===== src/rtl/clock_set_ctrl_if.sv =====
// Bundle of the clock-setting controller's button, time and shadow-value signals.
// The master side is the surrounding clock (buttons, tick, live time); the
// slave side is clock_set_ctrl itself.
interface clock_set_ctrl_if;
  logic       tick_1hz;
  logic       btn_mode;
  logic       btn_inc;
  logic [4:0] cur_hour;
  logic [5:0] cur_min;
  logic       run_en;
  logic       load;
  logic [4:0] set_hour;
  logic [5:0] set_min;
  logic [1:0] edit_field;
  logic       blink;

  modport master (
    output tick_1hz,
    output btn_mode,
    output btn_inc,
    output cur_hour,
    output cur_min,
    input  run_en,
    input  load,
    input  set_hour,
    input  set_min,
    input  edit_field,
    input  blink
  );

  modport slave (
    input  tick_1hz,
    input  btn_mode,
    input  btn_inc,
    input  cur_hour,
    input  cur_min,
    output run_en,
    output load,
    output set_hour,
    output set_min,
    output edit_field,
    output blink
  );
endinterface


===== src/rtl/clock_set_ctrl.sv =====
// Clock-setting controller: a mode button walks RUN -> hour edit -> minute
// edit -> one-cycle commit; an increment button bumps the field being edited.
// An edit session with no button activity for TIMEOUT_S seconds is abandoned
// without loading. All outputs are registered and follow the next state.
module clock_set_ctrl #(
  parameter int TIMEOUT_S = 30
) (
  input  logic         clk,
  input  logic         rst_n,   // active-high synchronous reset despite the name
  clock_set_ctrl_if.slave bus
);

  localparam int IDLE_W = $clog2(TIMEOUT_S + 1);
  localparam logic [IDLE_W-1:0] TIMEOUT_V = IDLE_W'(TIMEOUT_S);

  typedef enum logic [1:0] {
    ST_RUN     = 2'd0,
    ST_SET_HR  = 2'd1,
    ST_SET_MIN = 2'd2,
    ST_COMMIT  = 2'd3
  } state_t;

  localparam logic [1:0] FIELD_NONE = 2'b00;
  localparam logic [1:0] FIELD_HOUR = 2'b01;
  localparam logic [1:0] FIELD_MIN  = 2'b10;

  state_t            state_q, state_d;
  logic [4:0]        set_hour_q, set_hour_d;
  logic [5:0]        set_min_q, set_min_d;
  logic [IDLE_W-1:0] idle_q, idle_d;
  logic              blink_q, blink_d;
  logic              run_en_q, run_en_d;
  logic              load_q, load_d;
  logic [1:0]        edit_field_q, edit_field_d;
  logic [IDLE_W-1:0] idle_inc;

  // Hour increment with 23 -> 0 wrap; out-of-range values also fold to 0.
  function automatic logic [4:0] inc_hour(input logic [4:0] h);
    return (h >= 5'd23) ? 5'd0 : h + 5'd1;
  endfunction

  // Minute increment with 59 -> 0 wrap; out-of-range values also fold to 0.
  function automatic logic [5:0] inc_min(input logic [5:0] m);
    return (m >= 6'd59) ? 6'd0 : m + 6'd1;
  endfunction

  // Idle counter never exceeds TIMEOUT_S while editing, so this cannot overflow
  // in a way that matters.
  assign idle_inc = idle_q + 1'b1;

  // Next-state, shadow-value, idle/blink and registered-output computation.
  always_comb begin
    state_d    = state_q;
    set_hour_d = set_hour_q;
    set_min_d  = set_min_q;
    idle_d     = idle_q;
    blink_d    = blink_q;

    unique case (state_q)
      ST_RUN: begin
        if (bus.btn_mode) begin
          // Shadow registers snapshot the live time as the session opens.
          state_d    = ST_SET_HR;
          set_hour_d = bus.cur_hour;
          set_min_d  = bus.cur_min;
          idle_d     = '0;
          blink_d    = 1'b0;
        end else if (bus.btn_inc) begin
          idle_d = '0;
        end
      end

      ST_SET_HR: begin
        if (bus.tick_1hz) blink_d = ~blink_q;
        // Buttons take priority over the timeout tick; mode beats inc.
        if (bus.btn_mode) begin
          state_d = ST_SET_MIN;
          idle_d  = '0;
        end else if (bus.btn_inc) begin
          set_hour_d = inc_hour(set_hour_q);
          idle_d     = '0;
        end else if (bus.tick_1hz) begin
          idle_d = idle_inc;
          if (idle_inc == TIMEOUT_V) state_d = ST_RUN;
        end
      end

      ST_SET_MIN: begin
        if (bus.tick_1hz) blink_d = ~blink_q;
        if (bus.btn_mode) begin
          state_d = ST_COMMIT;
          idle_d  = '0;
        end else if (bus.btn_inc) begin
          set_min_d = inc_min(set_min_q);
          idle_d    = '0;
        end else if (bus.tick_1hz) begin
          idle_d = idle_inc;
          if (idle_inc == TIMEOUT_V) state_d = ST_RUN;
        end
      end

      ST_COMMIT: begin
        // Single load cycle; buttons here are deliberately ignored.
        state_d = ST_RUN;
      end

      default: state_d = ST_RUN;
    endcase

    // Blink only has meaning while a field is being edited.
    if (state_d == ST_RUN || state_d == ST_COMMIT) blink_d = 1'b0;

    run_en_d = (state_d == ST_RUN);
    load_d   = (state_d == ST_COMMIT);
    unique case (state_d)
      ST_SET_HR:  edit_field_d = FIELD_HOUR;
      ST_SET_MIN: edit_field_d = FIELD_MIN;
      default:    edit_field_d = FIELD_NONE;
    endcase
  end

  // State and output registers; reset aborts any session with no load pulse.
  always_ff @(posedge clk) begin
    if (rst_n) begin
      state_q      <= ST_RUN;
      set_hour_q   <= '0;
      set_min_q    <= '0;
      idle_q       <= '0;
      blink_q      <= 1'b0;
      run_en_q     <= 1'b1;
      load_q       <= 1'b0;
      edit_field_q <= FIELD_NONE;
    end else begin
      state_q      <= state_d;
      set_hour_q   <= set_hour_d;
      set_min_q    <= set_min_d;
      idle_q       <= idle_d;
      blink_q      <= blink_d;
      run_en_q     <= run_en_d;
      load_q       <= load_d;
      edit_field_q <= edit_field_d;
    end
  end

  assign bus.run_en     = run_en_q;
  assign bus.load       = load_q;
  assign bus.set_hour   = set_hour_q;
  assign bus.set_min    = set_min_q;
  assign bus.edit_field = edit_field_q;
  assign bus.blink      = blink_q;

endmodule


===== src/flat_wrapper.sv =====
// flat-port wrapper written by rule: the top's interface ports become plain ports
module clock_set_ctrl_flat 
#(
  parameter int TIMEOUT_S = 30
)
  (clk, rst_n, bus_tick_1hz, bus_btn_mode, bus_btn_inc, bus_cur_hour, bus_cur_min, bus_run_en, bus_load, bus_set_hour, bus_set_min, bus_edit_field, bus_blink);
  clock_set_ctrl_if bus_i ();
  input  logic clk;
  input  logic rst_n;
  input wire logic [$bits(bus_i.tick_1hz)-1:0] bus_tick_1hz;
  input wire logic [$bits(bus_i.btn_mode)-1:0] bus_btn_mode;
  input wire logic [$bits(bus_i.btn_inc)-1:0] bus_btn_inc;
  input wire logic [$bits(bus_i.cur_hour)-1:0] bus_cur_hour;
  input wire logic [$bits(bus_i.cur_min)-1:0] bus_cur_min;
  output wire logic [$bits(bus_i.run_en)-1:0] bus_run_en;
  output wire logic [$bits(bus_i.load)-1:0] bus_load;
  output wire logic [$bits(bus_i.set_hour)-1:0] bus_set_hour;
  output wire logic [$bits(bus_i.set_min)-1:0] bus_set_min;
  output wire logic [$bits(bus_i.edit_field)-1:0] bus_edit_field;
  output wire logic [$bits(bus_i.blink)-1:0] bus_blink;
  assign bus_i.tick_1hz = bus_tick_1hz;
  assign bus_i.btn_mode = bus_btn_mode;
  assign bus_i.btn_inc = bus_btn_inc;
  assign bus_i.cur_hour = bus_cur_hour;
  assign bus_i.cur_min = bus_cur_min;
  assign bus_run_en = bus_i.run_en;
  assign bus_load = bus_i.load;
  assign bus_set_hour = bus_i.set_hour;
  assign bus_set_min = bus_i.set_min;
  assign bus_edit_field = bus_i.edit_field;
  assign bus_blink = bus_i.blink;
  clock_set_ctrl #(.TIMEOUT_S(TIMEOUT_S)) u_core (.clk(clk), .rst_n(rst_n), .bus(bus_i));
endmodule

===== config.mk =====
export PLATFORM = ihp-sg13g2
export DESIGN_NAME = clock_set_ctrl_flat
export DESIGN_NICKNAME = d
export VERILOG_FILES = /design/src/rtl/clock_set_ctrl_if.sv /design/src/rtl/clock_set_ctrl.sv /design/src/flat_wrapper.sv
export SDC_FILE = /design/constraint.sdc
export NUM_CORES = 1
export LEC_CHECK = 0
export ABC_AREA = 1
export BUFFER_PORTS_ARGS = -buffer_cell sg13g2_buf_4
export CAP_MARGIN = 25
export CORE_UTILIZATION = 54
export CTS_BUF_LIST = sg13g2_buf_16
export CTS_CLUSTER_SIZE = 7
export DETAILED_ROUTE_END_ITERATION = 7
export PLACE_DENSITY = 0.8
export SLEW_MARGIN = 20
export SYNTH_ARGS = -nofsm -noshare
export SYNTH_HDL_FRONTEND = slang
export SYNTH_SLANG_ARGS = --single-unit

===== constraint.sdc =====
create_clock -name clk -period 1.4 [get_ports clk]
set_clock_uncertainty 0.1 [all_clocks]
set_input_delay 0.14 -clock clk [delete_from_list [all_inputs] [get_ports clk]]
set_output_delay 0.14 -clock clk [all_outputs]
set_load 0.01 [all_outputs]

# Word level (Yosys, flattened, before mapping)

Cells that the tools add are included.

Add/sub/neg operators: 3
Multipliers: 0
Divide/modulo/power cells: 0
Magnitude comparators: 2
Eq/ne operators: 15
Shift operators: 0
Muxes and demuxes: 27
Bitwise operators: 1
Reduce and logical (&&, ||, !) cells: 12

Operators with widths:

| cell                  | number |
|---|---|
| $mux W5               | 9 |
| $mux W6               | 4 |
| $pmux W5 S2           | 2 |
| $mux W2               | 6 |
| $pmux W6 S2           | 1 |
| $add A5 B1 Y5 const B | 2 |
| $ne A2 B2 Y1 const B  | 5 |
| $eq A2 B2 Y1 const B  | 4 |
| $pmux W2 S4           | 1 |
| $reduce_and A4 Y1     | 2 |
| $add A6 B1 Y6 const B | 1 |
| $ge A6 B6 Y1 const B  | 1 |
| $reduce_and A3 Y1     | 2 |
| $reduce_bool A2 Y1    | 3 |
| $eq A5 B5 Y1 const B  | 1 |
| $ge A5 B5 Y1 const B  | 1 |
| $eq A2 B1 Y1 const B  | 2 |
| $logic_not A2 Y1      | 2 |
| $ne A4 B1 Y1 const B  | 1 |
| $pmux W2 S2           | 1 |
| $reduce_or A2 Y1      | 2 |
| $ne A3 B3 Y1 const B  | 1 |
| $mux W1               | 2 |
| $ne A2 B1 Y1 const B  | 1 |
| other kinds (3)       | 3 |

Flip-flop bits (word level): 23
Latch bits: 0
RAM bits: 0
Memory bits (read-only): 0
Input port bits: 16
Output and inout bits: 16
Word-level logic and storage cells: 68
Memories kept: 0

# Longest topological paths before layout

Gate-level depths: netlist (run 1).

Depth in word-level cells: 10
Depth in mapped cells: 10
Depth with buffers taken out: 10

# Least setup slack after synthesis (run 1)

No wires, ideal clock.

Kind: flip-flop to flip-flop
Start: register u_core.state_q[0]
End: register u_core.idle_q[3]
Setup time: 0.124 ns
Arrival: 0.864 ns
Required time: 1.176 ns
Slack: 0.312 ns
Cell stages (with the launch flop): 11
Path buffers: 0
Period minus slack after synthesis: 1.088 ns
Path through: dfrbpq_1 > inv_4 > nor2_2 > inv_2 > nand2_2 > nand2_2 > o21ai_1 > inv_2 > nor2_2 > o21ai_1 > a21oi_1

Cells in the longest elaborated chain, start to end: 4
Elaborated cells between the ends (all ways): 9
Classes of those cells: 4 x eq/ne; 1 x mux; 4 x reduce/logical

Ends and longest elaborated chain:

| what                                                         | RTL line              | text |
|---|---|---|
| start, declared                                              | clock_set_ctrl.sv:27  | `state_t state_q, state_d;` |
| start signal, assigned                                       | clock_set_ctrl.sv:134 | `state_q <= state_d;` |
| $eq A2 B1 Y1 or $eq A2 B2 Y1 (tied branches)                 | clock_set_ctrl.sv:59  | `unique case (state_q)` |
| $reduce_or A2 Y1 (no line)                                   | -                     |  |
| $ne A4 B1 Y1 (no line) or $reduce_bool A2 Y1 (tied branches) | -                     |  |
| $reduce_and A3 Y1 (no line)                                  | -                     |  |
| end signal, assigned                                         | clock_set_ctrl.sv:137 | `idle_q <= idle_d;` |
| end, declared                                                | clock_set_ctrl.sv:30  | `logic [IDLE_W-1:0] idle_q, idle_d;` |

Several ways; a longest one is shown, not always the timed one.
A chain may end at the register's enable or synchronous reset.

# Worst setup path in the final report (run 1)

Ends and elaborated chain as after synthesis.

==> results.py, run 1 <==
metrics = {
    "sta": {
        "setup_violations": 0,
        "max_freq_ghz": 0.799,
        "fin_ws_ns": 0.149,
        "setup_tns_ns": 0,
        "drv_slew": 0,
        "worst_slew_pin_slew_ns": 0.347,
        "finalCritPeriodShare_pct": 89.4,
        "maxSlewHeadroom_pct": 86.2,
        "hold_viol": 0,
        "fanout_violations": 0,
        "min_period_ns": 1.25,
        "rsz0062_at_grt": "false",
    },
    "clock_network": {
        "clk_latency_ns": 0.13,
        "cts.clk_slew.worst_paths_ns": 0.02,
        "htreeDepth": 2,
        "cts_made_buffers": 5,
        "cts_hold_buffers": 0,
        "cts_buffer_depth": 2,
        "cts_setup_buffers": 0,
        "cts_tree": "done",
        "ctsRootBufferMaster": "buf_16",
        "cts_resized": 0,
        "cts_sinks": 23,
    },
    "grt": {
        "grt_usage_pct": 6.57,
        "grt_pass1_vias": 1279,
        "grt_pass1_wl_microns": 7590,
        "grt-ovfl-total": 0,
        "grt_max_degree": 9,
        "antenna_found_initial": 0,
    },
    "run_status": {
        "status": "complete, no violations",
    },
    "hold_path": {
        "holdCritPathClass": "in -> reg",
        "min-delay-start": "rst_n",
        "worstHoldEndpoint": "u_core.idle_q[4]$_SDFFE_PP0P_",
        "hold_depth": 2,
    },
    "detailed_routing": {
        "drc_errors": 0,
        "viasPerCell": 5.41,
        "drt_pass1_iterations": 4,
        "drt_iter0_markers": 64,
        "wl_per_cell_microns": 19.0,
        "ant_nets": 0,
        "route.vias.total": 1287,
        "drt_wl_total_microns": 4530,
    },
    "floorplan": {
        "start_util_pct": 56.3,
        "die_x_microns": 102,
        "die_y_microns": 102,
        "core_sq_um": 4260,
        "ios": 32,
        "fp-row-count": 17,
        "n_tap_cell": 0,
        "die_area_sq_um": 10300,
    },
    "cells_and_area": {
        "fin_nets": 255,
        "final_core_util_pct": 76.1,
        "area_growth_pct": 35.1,
        "stdcell_count": 238,
        "nFillCells": 199,
        "diodes": 0,
        "drive_gt1_share_pct": 19.7,
    },
    "synthesis": {
        "yosysWarnings": 1,
        "syn-instance-count": 179,
        "synth_top_area_cell": "dfrbpq_1",
        "synth_ff_type": "dfrbpq_1",
        "yosys.area.top_type_share_pct": 47.0,
        "synth_area_sq_um": 2400,
        "ys_top_cells_by_count": "nand2_1, a21oi_1, inv_1",
        "yosys.cell_count.top_type": "nand2_1",
        "synthTopCellsByArea": "dfrbpq_1, a21oi_1, nand2_1",
        "ys_seq_area_share_pct": 47.0,
        "synth_cell_types": 23,
        "avgSynthCellArea_sq_um": 13.4,
        "synth-seq-cells": 23,
    },
    "worst_setup_path": {
        "worstPathRequired_ns": 1.31,
        "crit_type": "reg -> reg",
        "timing.rr.end": "u_core.idle_q[3]$_SDFFE_PP0P_",
        "cpPeakStageDelay_ns": 0.21,
        "worstSetupEndpointType": "flop",
        "startpoint_type": "flop",
        "arrival_ns": 1.16,
        "rr_worst_depth": 10,
        "crit_slowest_cell": "dfrbpq_1",
        "ff2ff_setup_slack_ns": 0.15,
        "path_max_fanout": 7,
        "worstPathCellList": "inv_4, nor2_2, inv_2, nand2_2, nand2_2, o21ai_1, inv_2, nor2_2, o21ai_1, a21oi_1",
        "worstReg2RegStart": "u_core.state_q[0]$_SDFF_PP0_",
    },
    "job": {
        "drv_cap": 0,
    },
    "place": {
        "dp_cells": 232,
        "port_buffers": 31,
        "place_ws_ns": 0.157,
        "gp_congestion": 0.506,
        "place_hpwl_microns": 3700,
    },
    "power": {
        "p_per_area_nw_per_um2": 580,
        "power.leakage_nw": 85.2,
        "ir_drop_mv": 5.59,
    },
}
critical path, delay by kind of cell, from the launching register on:
family,cells,cell delay (ns)
flip-flops,1,0.21
AND/OR/NAND/NOR,4,0.31
buffers and inverters,3,0.23
AO/OA/AOI/OAI,3,0.28
how the worst max path moves through the flow:
stage | slack (ns) | depth (start not counted) | endpoint | from
after floorplan | 0.31 | 10 | u_core.idle_q[3]$_SDFFE_PP0P_ | u_core.state_q[0]$_SDFF_PP0_
after global placement | 0.23 | 10 | u_core.idle_q[3]$_SDFFE_PP0P_ | u_core.state_q[0]$_SDFF_PP0_
after detailed placement | 0.16 | 10 | u_core.idle_q[3]$_SDFFE_PP0P_ | u_core.state_q[0]$_SDFF_PP0_
after CTS | 0.15 | 10 | u_core.idle_q[3]$_SDFFE_PP0P_ | u_core.state_q[0]$_SDFF_PP0_
after global routing | 0.01 | 8 | u_core.idle_q[3]$_SDFFE_PP0P_ | u_core.state_q[1]$_SDFF_PP0_
final | 0.15 | 10 | u_core.idle_q[3]$_SDFFE_PP0P_ | u_core.state_q[0]$_SDFF_PP0_
state kept, by name, indices dropped and copies added, names as in the netlist:
register               count
u_core.bus.set_min         6
u_core.bus.set_hour        5
u_core.idle_q              5
u_core.bus.edit_field      2
u_core.state_q             2
u_core.bus.blink           1
u_core.bus.load            1
u_core.bus.run_en          1
stage by stage:
| stage | hold slack [ns] | area, sq um | power, mW |
|---|---|---|---|
| 6_report | 0.0676 | 3240 | 1.88 |
| 5_1_grt | 0.0768 | 3240 | 1.94 |
| 4_1_cts | 0.0685 | 3240 | 1.89 |
| 3_5_place_dp | 0.194 | 3010 | 1.17 |
| 3_3_place_gp | 0.192 | 3010 | 1.16 |
| 2_1_floorplan | 0.0927 | 2560 | 1.07 |
final cells by class:
| class | instances | area [sq um] | area share, % |
|---|---|---|---|
| Sequential cell | 23 | 1130 | 34.8 |
| Clock inverter | 1 | 5.44 | 0.168 |
| Inverter | 28 | 163 | 5.04 |
| Multi-Input combinational cell | 125 | 1090 | 33.5 |
| Tie cell | 23 | 167 | 5.15 |
| Clock buffer | 5 | 227 | 7.00 |
| Timing Repair Buffer | 33 | 464 | 14.3 |
power by group:
part           internal (mW)  switching (mW)
combinational         0.0917           0.104
sequential             0.942          0.0255
clock                  0.521           0.193
placed cells by master, fill, tap and decap left out, drive strengths merged:
master	count
inv	29
nand4	1
nand3	14
nand2	31
nand3b	1
dfrbpq	23
tiehi	23
and2	1
a21oi	24
a21o	1
nor2	19
buf	38
nor3	9
nor2b	6
o21ai	15
a22oi	1
nand2b	1
a221oi	1
routing by layer:
layer	routed length, microns	vias up	GRT usage (%)
Metal1	-	701	-
Metal3	1820	23	9.60
Metal2	2610	563	17.8
Metal4	95	0	0.0470
Metal5	0	-	0
cell families after synthesis:
group | synth area share [%]
and+or+nand+nor | 28.9
AOI/OAI and AO/OA | 16.3
buffers and inverters | 7.42
DFF | 47.0
other | 0.303
Power figures use the tool's default switching activity.
==> inputs of run 2 (changes only) <==
--- a/config.mk
+++ b/config.mk
@@ -8,12 +8,12 @@
 export ABC_AREA = 1
 export BUFFER_PORTS_ARGS = -buffer_cell sg13g2_buf_4
 export CAP_MARGIN = 25
-export CORE_UTILIZATION = 54
+export CORE_UTILIZATION = 58
 export CTS_BUF_LIST = sg13g2_buf_16
 export CTS_CLUSTER_SIZE = 7
 export DETAILED_ROUTE_END_ITERATION = 7
-export PLACE_DENSITY = 0.8
-export SLEW_MARGIN = 20
+export PLACE_DENSITY = 0.86
+export SLEW_MARGIN = 10
 export SYNTH_ARGS = -nofsm -noshare
 export SYNTH_HDL_FRONTEND = slang
 export SYNTH_SLANG_ARGS = --single-unit
==> constraint.sdc (replaced) <==
create_clock -name clk -period 1.5 [get_ports clk]
set_clock_uncertainty 0.1 [all_clocks]
set_input_delay 0.15 -clock clk [delete_from_list [all_inputs] [get_ports clk]]
set_output_delay 0.15 -clock clk [all_outputs]
set_load 0.01 [all_outputs]
==> run 2 against run 1 <==
Against the previous run:
- critical path depth unchanged
- non-clock buffer count stayed put
- wire length grew 4.9%
- clock power shrank 6.7%
- sequential power shrank 6.7%
- largest power group unchanged
==> results.py, run 2 (synthesis results as in run 1) <==
metrics = {
    "clock_network": {
        "htreeDepth": 2,
        "cts_sinks": 23,
        "cts_buffer_depth": 2,
        "cts_setup_buffers": 0,
        "cts_resized": 0,
        "cts_tree": "done",
        "clk_latency_ns": 0.13,
        "ctsRootBufferMaster": "buf_16",
        "cts_hold_buffers": 0,
        "cts.clk_slew.worst_paths_ns": 0.02,
        "cts_made_buffers": 5,
    },
    "worst_setup_path": {
        "path_max_fanout": 7,
        "arrival_ns": 1.17,
        "worstPathRequired_ns": 1.41,
        "crit_type": "reg -> reg",
        "startpoint_type": "flop",
        "worstSetupEndpointType": "flop",
    },
    "floorplan": {
        "die_area_sq_um": 9860,
        "core_sq_um": 3860,
        "die_x_microns": 99.3,
        "n_tap_cell": 0,
        "fp-row-count": 16,
        "start_util_pct": 62.1,
        "die_y_microns": 99.3,
        "ios": 32,
    },
    "place": {
        "placed_area_sq_um": 3010,
        "gp_congestion": 0.451,
        "port_buffers": 31,
        "place_hpwl_microns": 3820,
    },
    "sta": {
        "drv_slew": 0,
        "finalCritPeriodShare_pct": 84.4,
        "rsz0062_at_grt": "false",
        "hold_viol": 0,
        "setup_tns_ns": 0,
        "setup_violations": 0,
        "fanout_violations": 0,
        "maxSlewHeadroom_pct": 86.8,
        "worst_slew_pin_slew_ns": 0.330,
        "min_period_ns": 1.27,
        "max_freq_ghz": 0.790,
    },
    "detailed_routing": {
        "drt_pass1_iterations": 4,
        "wl_metal2_microns": 2650,
        "drt_iter0_markers": 69,
        "wl_metal4_microns": 262,
        "drc_errors": 0,
        "route.vias.total": 1328,
        "wl_per_cell_microns": 20.0,
        "drt_wl_total_microns": 4750,
        "viasPerCell": 5.58,
        "ant_nets": 0,
        "metal3_length_microns": 1840,
    },
    "power": {
        "p_per_area_nw_per_um2": 542,
        "power.leakage_nw": 66.6,
        "ir_drop_mv": 15.8,
        "p_total_mw": 1.75,
    },
    "grt": {
        "grt_pass1_wl_microns": 7730,
        "grt_usage_pct": 7.31,
        "grt_max_degree": 9,
        "grt_pass1_vias": 1331,
        "grt-ovfl-total": 0,
        "antenna_found_initial": 0,
    },
    "cells_and_area": {
        "seqCellArea_sq_um": 1130,
        "final_cell_mix": "buf_4, nand2_1, inv_1",
        "multi_input_area_sq_um": 1090,
        "layout_commonest_cell": "buf_4",
        "fin_nets": 255,
        "postLayoutCellArea_sq_um": 3240,
        "largest_reg_flops": 6,
        "drive_gt1_share_pct": 19.7,
        "nFillCells": 133,
        "area_growth_pct": 35.1,
        "diodes": 0,
    },
    "run_status": {
        "status": "complete, no violations",
    },
    "job": {
        "drv_cap": 0,
    },
    "hold_path": {
        "holdCritPathClass": "in -> reg",
    },
}
[run 2: cell counts in the layout (fill, tap and decap cells not counted)]
Identical to the previous run, type by type.
[run 2: power breakdown]
part | switching [mW] | total (mW) | internal [mW]
Combinational | 0.0997 | 0.185 | 0.0856
Sequential | 0.0233 | 0.902 | 0.879
Clock | 0.180 | 0.667 | 0.487
[run 2: cell type report]
| class | instances | area share (%) |
|---|---|---|
| multi-input cells | 125 | 33.5 |
| flip-flops and latches | 23 | 34.8 |
| inverters | 28 | 5.04 |
| clock inverters | 1 | 0.168 |
| tie cells | 23 | 5.15 |
| clock buffers | 5 | 7.00 |
| repair buffers | 33 | 14.3 |
[run 2: final timing paths]
check	start	endpoint	slack, ns	cells after the start
max	u_core.state_q[0]$_SDFF_PP0_	u_core.idle_q[3]$_SDFFE_PP0P_	0.23	10
min	rst_n	u_core.idle_q[4]$_SDFFE_PP0P_	0.07	2
max reg2reg	u_core.state_q[0]$_SDFF_PP0_	u_core.idle_q[3]$_SDFFE_PP0P_	0.23	10
min reg2reg	u_core.idle_q[2]$_SDFFE_PP0P_	u_core.idle_q[2]$_SDFFE_PP0P_	0.21	2
[run 2: stage by stage]
step | utilization, % | setup WS (ns) | cells | hold slack (ns)
after floorplan | - | 0.412 | 201 | 0.103
after global placement | 77.9 | 0.335 | 232 | 0.206
after detailed placement | 77.9 | 0.254 | 232 | 0.206
after CTS | 83.9 | 0.242 | 238 | 0.0644
after global routing | 83.9 | 0.131 | 238 | 0.0695
final | 83.9 | 0.234 | 238 | 0.0664
[run 2: worst max-delay path: stages, from the launching register on]
cell and delay, ns:
dfrbpq_1 0.21, inv_4 0.05, nor2_2 0.13, inv_2 0.07, nand2_2 0.06, nand2_2 0.06
o21ai_1 0.14, inv_2 0.11, nor2_2 0.07, o21ai_1 0.07, a21oi_1 0.07
[run 2: per-layer routing]
| layer | global-route usage (%) | vias up | part of all wire [%] |
|---|---|---|---|
| Metal2 | 20.0 | 578 | 56 |
| Metal5 | 0 | - | 0 |
| Metal3 | 10.0 | 51 | 39 |
| Metal4 | 0.559 | 0 | 5.5 |
| Metal1 | - | 699 | - |
==> inputs of run 3 (changes only) <==
--- a/config.mk
+++ b/config.mk
@@ -5,14 +5,14 @@
 export SDC_FILE = /design/constraint.sdc
 export NUM_CORES = 1
 export LEC_CHECK = 0
-export ABC_AREA = 1
+export ABC_AREA = 0
 export BUFFER_PORTS_ARGS = -buffer_cell sg13g2_buf_4
 export CAP_MARGIN = 25
-export CORE_UTILIZATION = 58
+export CORE_UTILIZATION = 55
 export CTS_BUF_LIST = sg13g2_buf_16
 export CTS_CLUSTER_SIZE = 7
 export DETAILED_ROUTE_END_ITERATION = 7
-export PLACE_DENSITY = 0.86
+export PLACE_DENSITY = 0.81
 export SLEW_MARGIN = 10
 export SYNTH_ARGS = -nofsm -noshare
 export SYNTH_HDL_FRONTEND = slang
==> constraint.sdc (replaced) <==
create_clock -name clk -period 1.3 [get_ports clk]
set_clock_uncertainty 0.1 [all_clocks]
set_input_delay 0.13 -clock clk [delete_from_list [all_inputs] [get_ports clk]]
set_output_delay 0.13 -clock clk [all_outputs]
set_load 0.01 [all_outputs]
==> run 3 against run 2 <==
Against the previous run:
- sequential power increased by 16%
- wire length increased by 7.2%
- die area is 6.0% higher
- non-clock buffer count rose by 14
- sequential cell count unchanged
- combinational power grew 37%
- final cell count rose by 0.42%
- power increased by 19%
- utilization is 5.2 points lower
==> results.py, run 3 <==
metrics = {
    "synthesis": {
        "yosys.area.top_type_share_pct": 45.3,
        "avgSynthCellArea_sq_um": 14.7,
        "synth_area_sq_um": 2490,
        "synthTopCellsByArea": "dfrbpq_1, o21ai_1, nor2_1",
        "yosys.cell_count.top_type": "o21ai_1",
        "syn-instance-count": 169,
        "synth_top_area_cell": "dfrbpq_1",
        "ys_top_cells_by_count": "o21ai_1, dfrbpq_1, nor2_1",
        "ys_seq_area_share_pct": 45.3,
        "synth_ff_type": "dfrbpq_1",
        "synth-seq-cells": 23,
        "synth_cell_types": 29,
        "yosysWarnings": 1,
    },
    "clock_network": {
        "clk_latency_ns": 0.13,
        "cts.clk_slew.worst_paths_ns": 0.02,
        "htreeDepth": 2,
        "ctsRootBufferMaster": "buf_16",
        "cts_hold_buffers": 0,
        "cts_made_buffers": 5,
        "cts_tree": "done",
        "cts_buffer_depth": 2,
        "cts_sinks": 23,
    },
    "detailed_routing": {
        "drt_pass1_iterations": 4,
        "ant_nets": 0,
        "drc_errors": 0,
        "viasPerCell": 5.96,
        "wl_metal4_microns": 277,
        "drt_iter0_markers": 93,
        "metal3_length_microns": 1970,
        "wl_per_cell_microns": 21.3,
        "wl_metal2_microns": 2840,
        "drt_wl_total_microns": 5090,
        "route.vias.total": 1424,
    },
    "power": {
        "p_int_mw": 1.70,
        "switching_share_pct": 18.3,
        "p_per_area_nw_per_um2": 617,
        "switchingPower_uw": 380,
        "power.leakage_nw": 81.1,
        "combinationalPowerShare_pct": 12.2,
        "ir_drop_mv": 9.07,
        "pwr-share-clk_pct": 37.4,
        "seq_power_share_pct": 50.4,
    },
    "grt": {
        "antenna_found_initial": 0,
        "grt_max_degree": 9,
        "grt_pass1_vias": 1288,
        "grt-ovfl-total": 0,
        "grt_usage_pct": 6.82,
        "grt_pass1_wl_microns": 8090,
    },
    "floorplan": {
        "fp-row-count": 17,
        "start_util_pct": 58.0,
        "ios": 32,
        "die_y_microns": 102,
        "core_sq_um": 4290,
        "die_area_sq_um": 10500,
        "n_tap_cell": 0,
        "die_x_microns": 102,
    },
    "cells_and_area": {
        "area_growth_pct": 35.7,
        "largest_reg_flops": 6,
        "drive_gt1_share_pct": 17.2,
        "nFillCells": 191,
        "layout_commonest_cell": "buf_4",
        "final_cell_mix": "buf_4, o21ai_1, dfrbpq_1, tiehi, nor2_1",
        "fin_nets": 256,
        "diodes": 0,
    },
    "worst_setup_path": {
        "crit_slowest_cell": "o21ai_1",
        "startpoint_type": "flop",
        "path_max_fanout": 6,
        "worstPathRequired_ns": 1.21,
        "arrival_ns": 1.12,
        "crit_type": "reg -> reg",
        "worstSetupEndpointType": "flop",
        "worstPathCellList": "nand3_1, o21ai_1, buf_1, inv_1, a22oi_1, a21oi_1",
        "cpPeakStageDelay_ns": 0.26,
    },
    "sta": {
        "worst_slew_pin_slew_ns": 0.257,
        "drv_slew": 0,
        "setup_tns_ns": 0,
        "setup_violations": 0,
        "min_period_ns": 1.21,
        "max_freq_ghz": 0.827,
        "fin_ws_ns": 0.0911,
        "fanout_violations": 0,
        "hold_viol": 0,
        "finalCritPeriodShare_pct": 93.0,
        "maxSlewHeadroom_pct": 89.8,
        "rsz0062_at_grt": "false",
    },
    "place": {
        "port_buffers": 31,
        "gp_congestion": 0.493,
        "place_ws_ns": 0.113,
        "place_hpwl_microns": 3810,
    },
    "run_status": {
        "status": "complete, no violations",
    },
    "hold_path": {
        "holdCritPathClass": "in -> reg",
    },
    "job": {
        "drv_cap": 0,
    },
}
==> run 3: changes by cell type after synthesis, moves of 4 or more <==
cell      previous run  this run
nor3_1               9         4
nand3b_1             1         5
a21oi_1             24        13
nand2_1             27        14
o21ai_1             15        24
nand2b_1             1         9
inv_1               24         8
nand2_2              4         0
a22oi_1              1        11
==> run 3: repair_timing <==
| item | CTS | global route |
|---|---|---|
| endpoints found under the setup margin | 0 | 2 |
| setup buffers | 0 | 7 |
| gates resized for setup | 0 | 0 |
==> run 3: path summary, 6_finish.rpt <==
path                                 startpoint                                 end  slack, ns  depth (start not counted)
max          u_core.bus.set_min[3]$_SDFFE_PP0P_  u_core.bus.set_min[0]$_SDFFE_PP0P_       0.09                          6
min                                       rst_n       u_core.idle_q[4]$_SDFFE_PP0P_       0.05                          2
max reg2reg  u_core.bus.set_min[3]$_SDFFE_PP0P_  u_core.bus.set_min[0]$_SDFFE_PP0P_       0.09                          6
min reg2reg       u_core.idle_q[4]$_SDFFE_PP0P_       u_core.idle_q[4]$_SDFFE_PP0P_       0.20                          2
==> run 3: cell type report <==
| class | instances | area [sq um] | share of cell area (%) |
|---|---|---|---|
| Timing Repair Buffer | 47 | 566 | 16.8 |
| Sequential cell | 23 | 1130 | 33.4 |
| Clock inverter | 1 | 5.44 | 0.161 |
| Tie cell | 23 | 167 | 4.95 |
| Multi-Input combinational cell | 132 | 1240 | 36.7 |
| Inverter | 8 | 43.5 | 1.29 |
| Clock buffer | 5 | 227 | 6.72 |
==> run 3: through the flow <==
step	hold WS, ns	power, mW	area (sq um)	util [%]	std cells
CTS	0.0507	2.08	3320	77.5	232
global route	0.0595	2.14	3370	78.7	239
detailed placement	0.192	1.30	3090	72.1	226
finish	0.0542	2.08	3370	78.7	239
global placement	0.191	1.29	3090	72.1	226
floorplan	0.144	1.19	2650	-	191
==> run 3: critical path: cells and delay by family, from the launching register on <==
family	cells	cell delay, ns
AO/OA/AOI/OAI	3	0.42
buffers and inverters	2	0.19
flip-flops	1	0.25
AND/OR/NAND/NOR	1	0.13
==> run 3: cells by family after synthesis <==
logic type	after synthesis	share of synthesized area [%]
AO/OA/AOI/OAI	52	20.5
XOR/XNOR	2	1.17
buffers and inverters	13	4.60
flip-flops	23	45.3
multiplexers	1	0.803
other	1	0.292
AND/OR/NAND/NOR	77	27.3
==> run 3: power groups by stage <==
stage / combinational [mW] / sequential [mW] / clock [mW]
after floorplan: 0.139 / 1.05 / 0
after CTS: 0.246 / 1.05 / 0.784
final: 0.254 / 1.05 / 0.777
after global placement: 0.235 / 1.05 / 0
after detailed placement: 0.241 / 1.05 / 0
after global routing: 0.278 / 1.05 / 0.812
==> run 3: routing by layer <==
layer	part of all wire [%]	global-route usage, %	vias up
Metal5	0	0	-
Metal4	5.4	0.234	0
Metal3	39	8.94	78
Metal2	56	19.7	615
Metal1	-	-	731
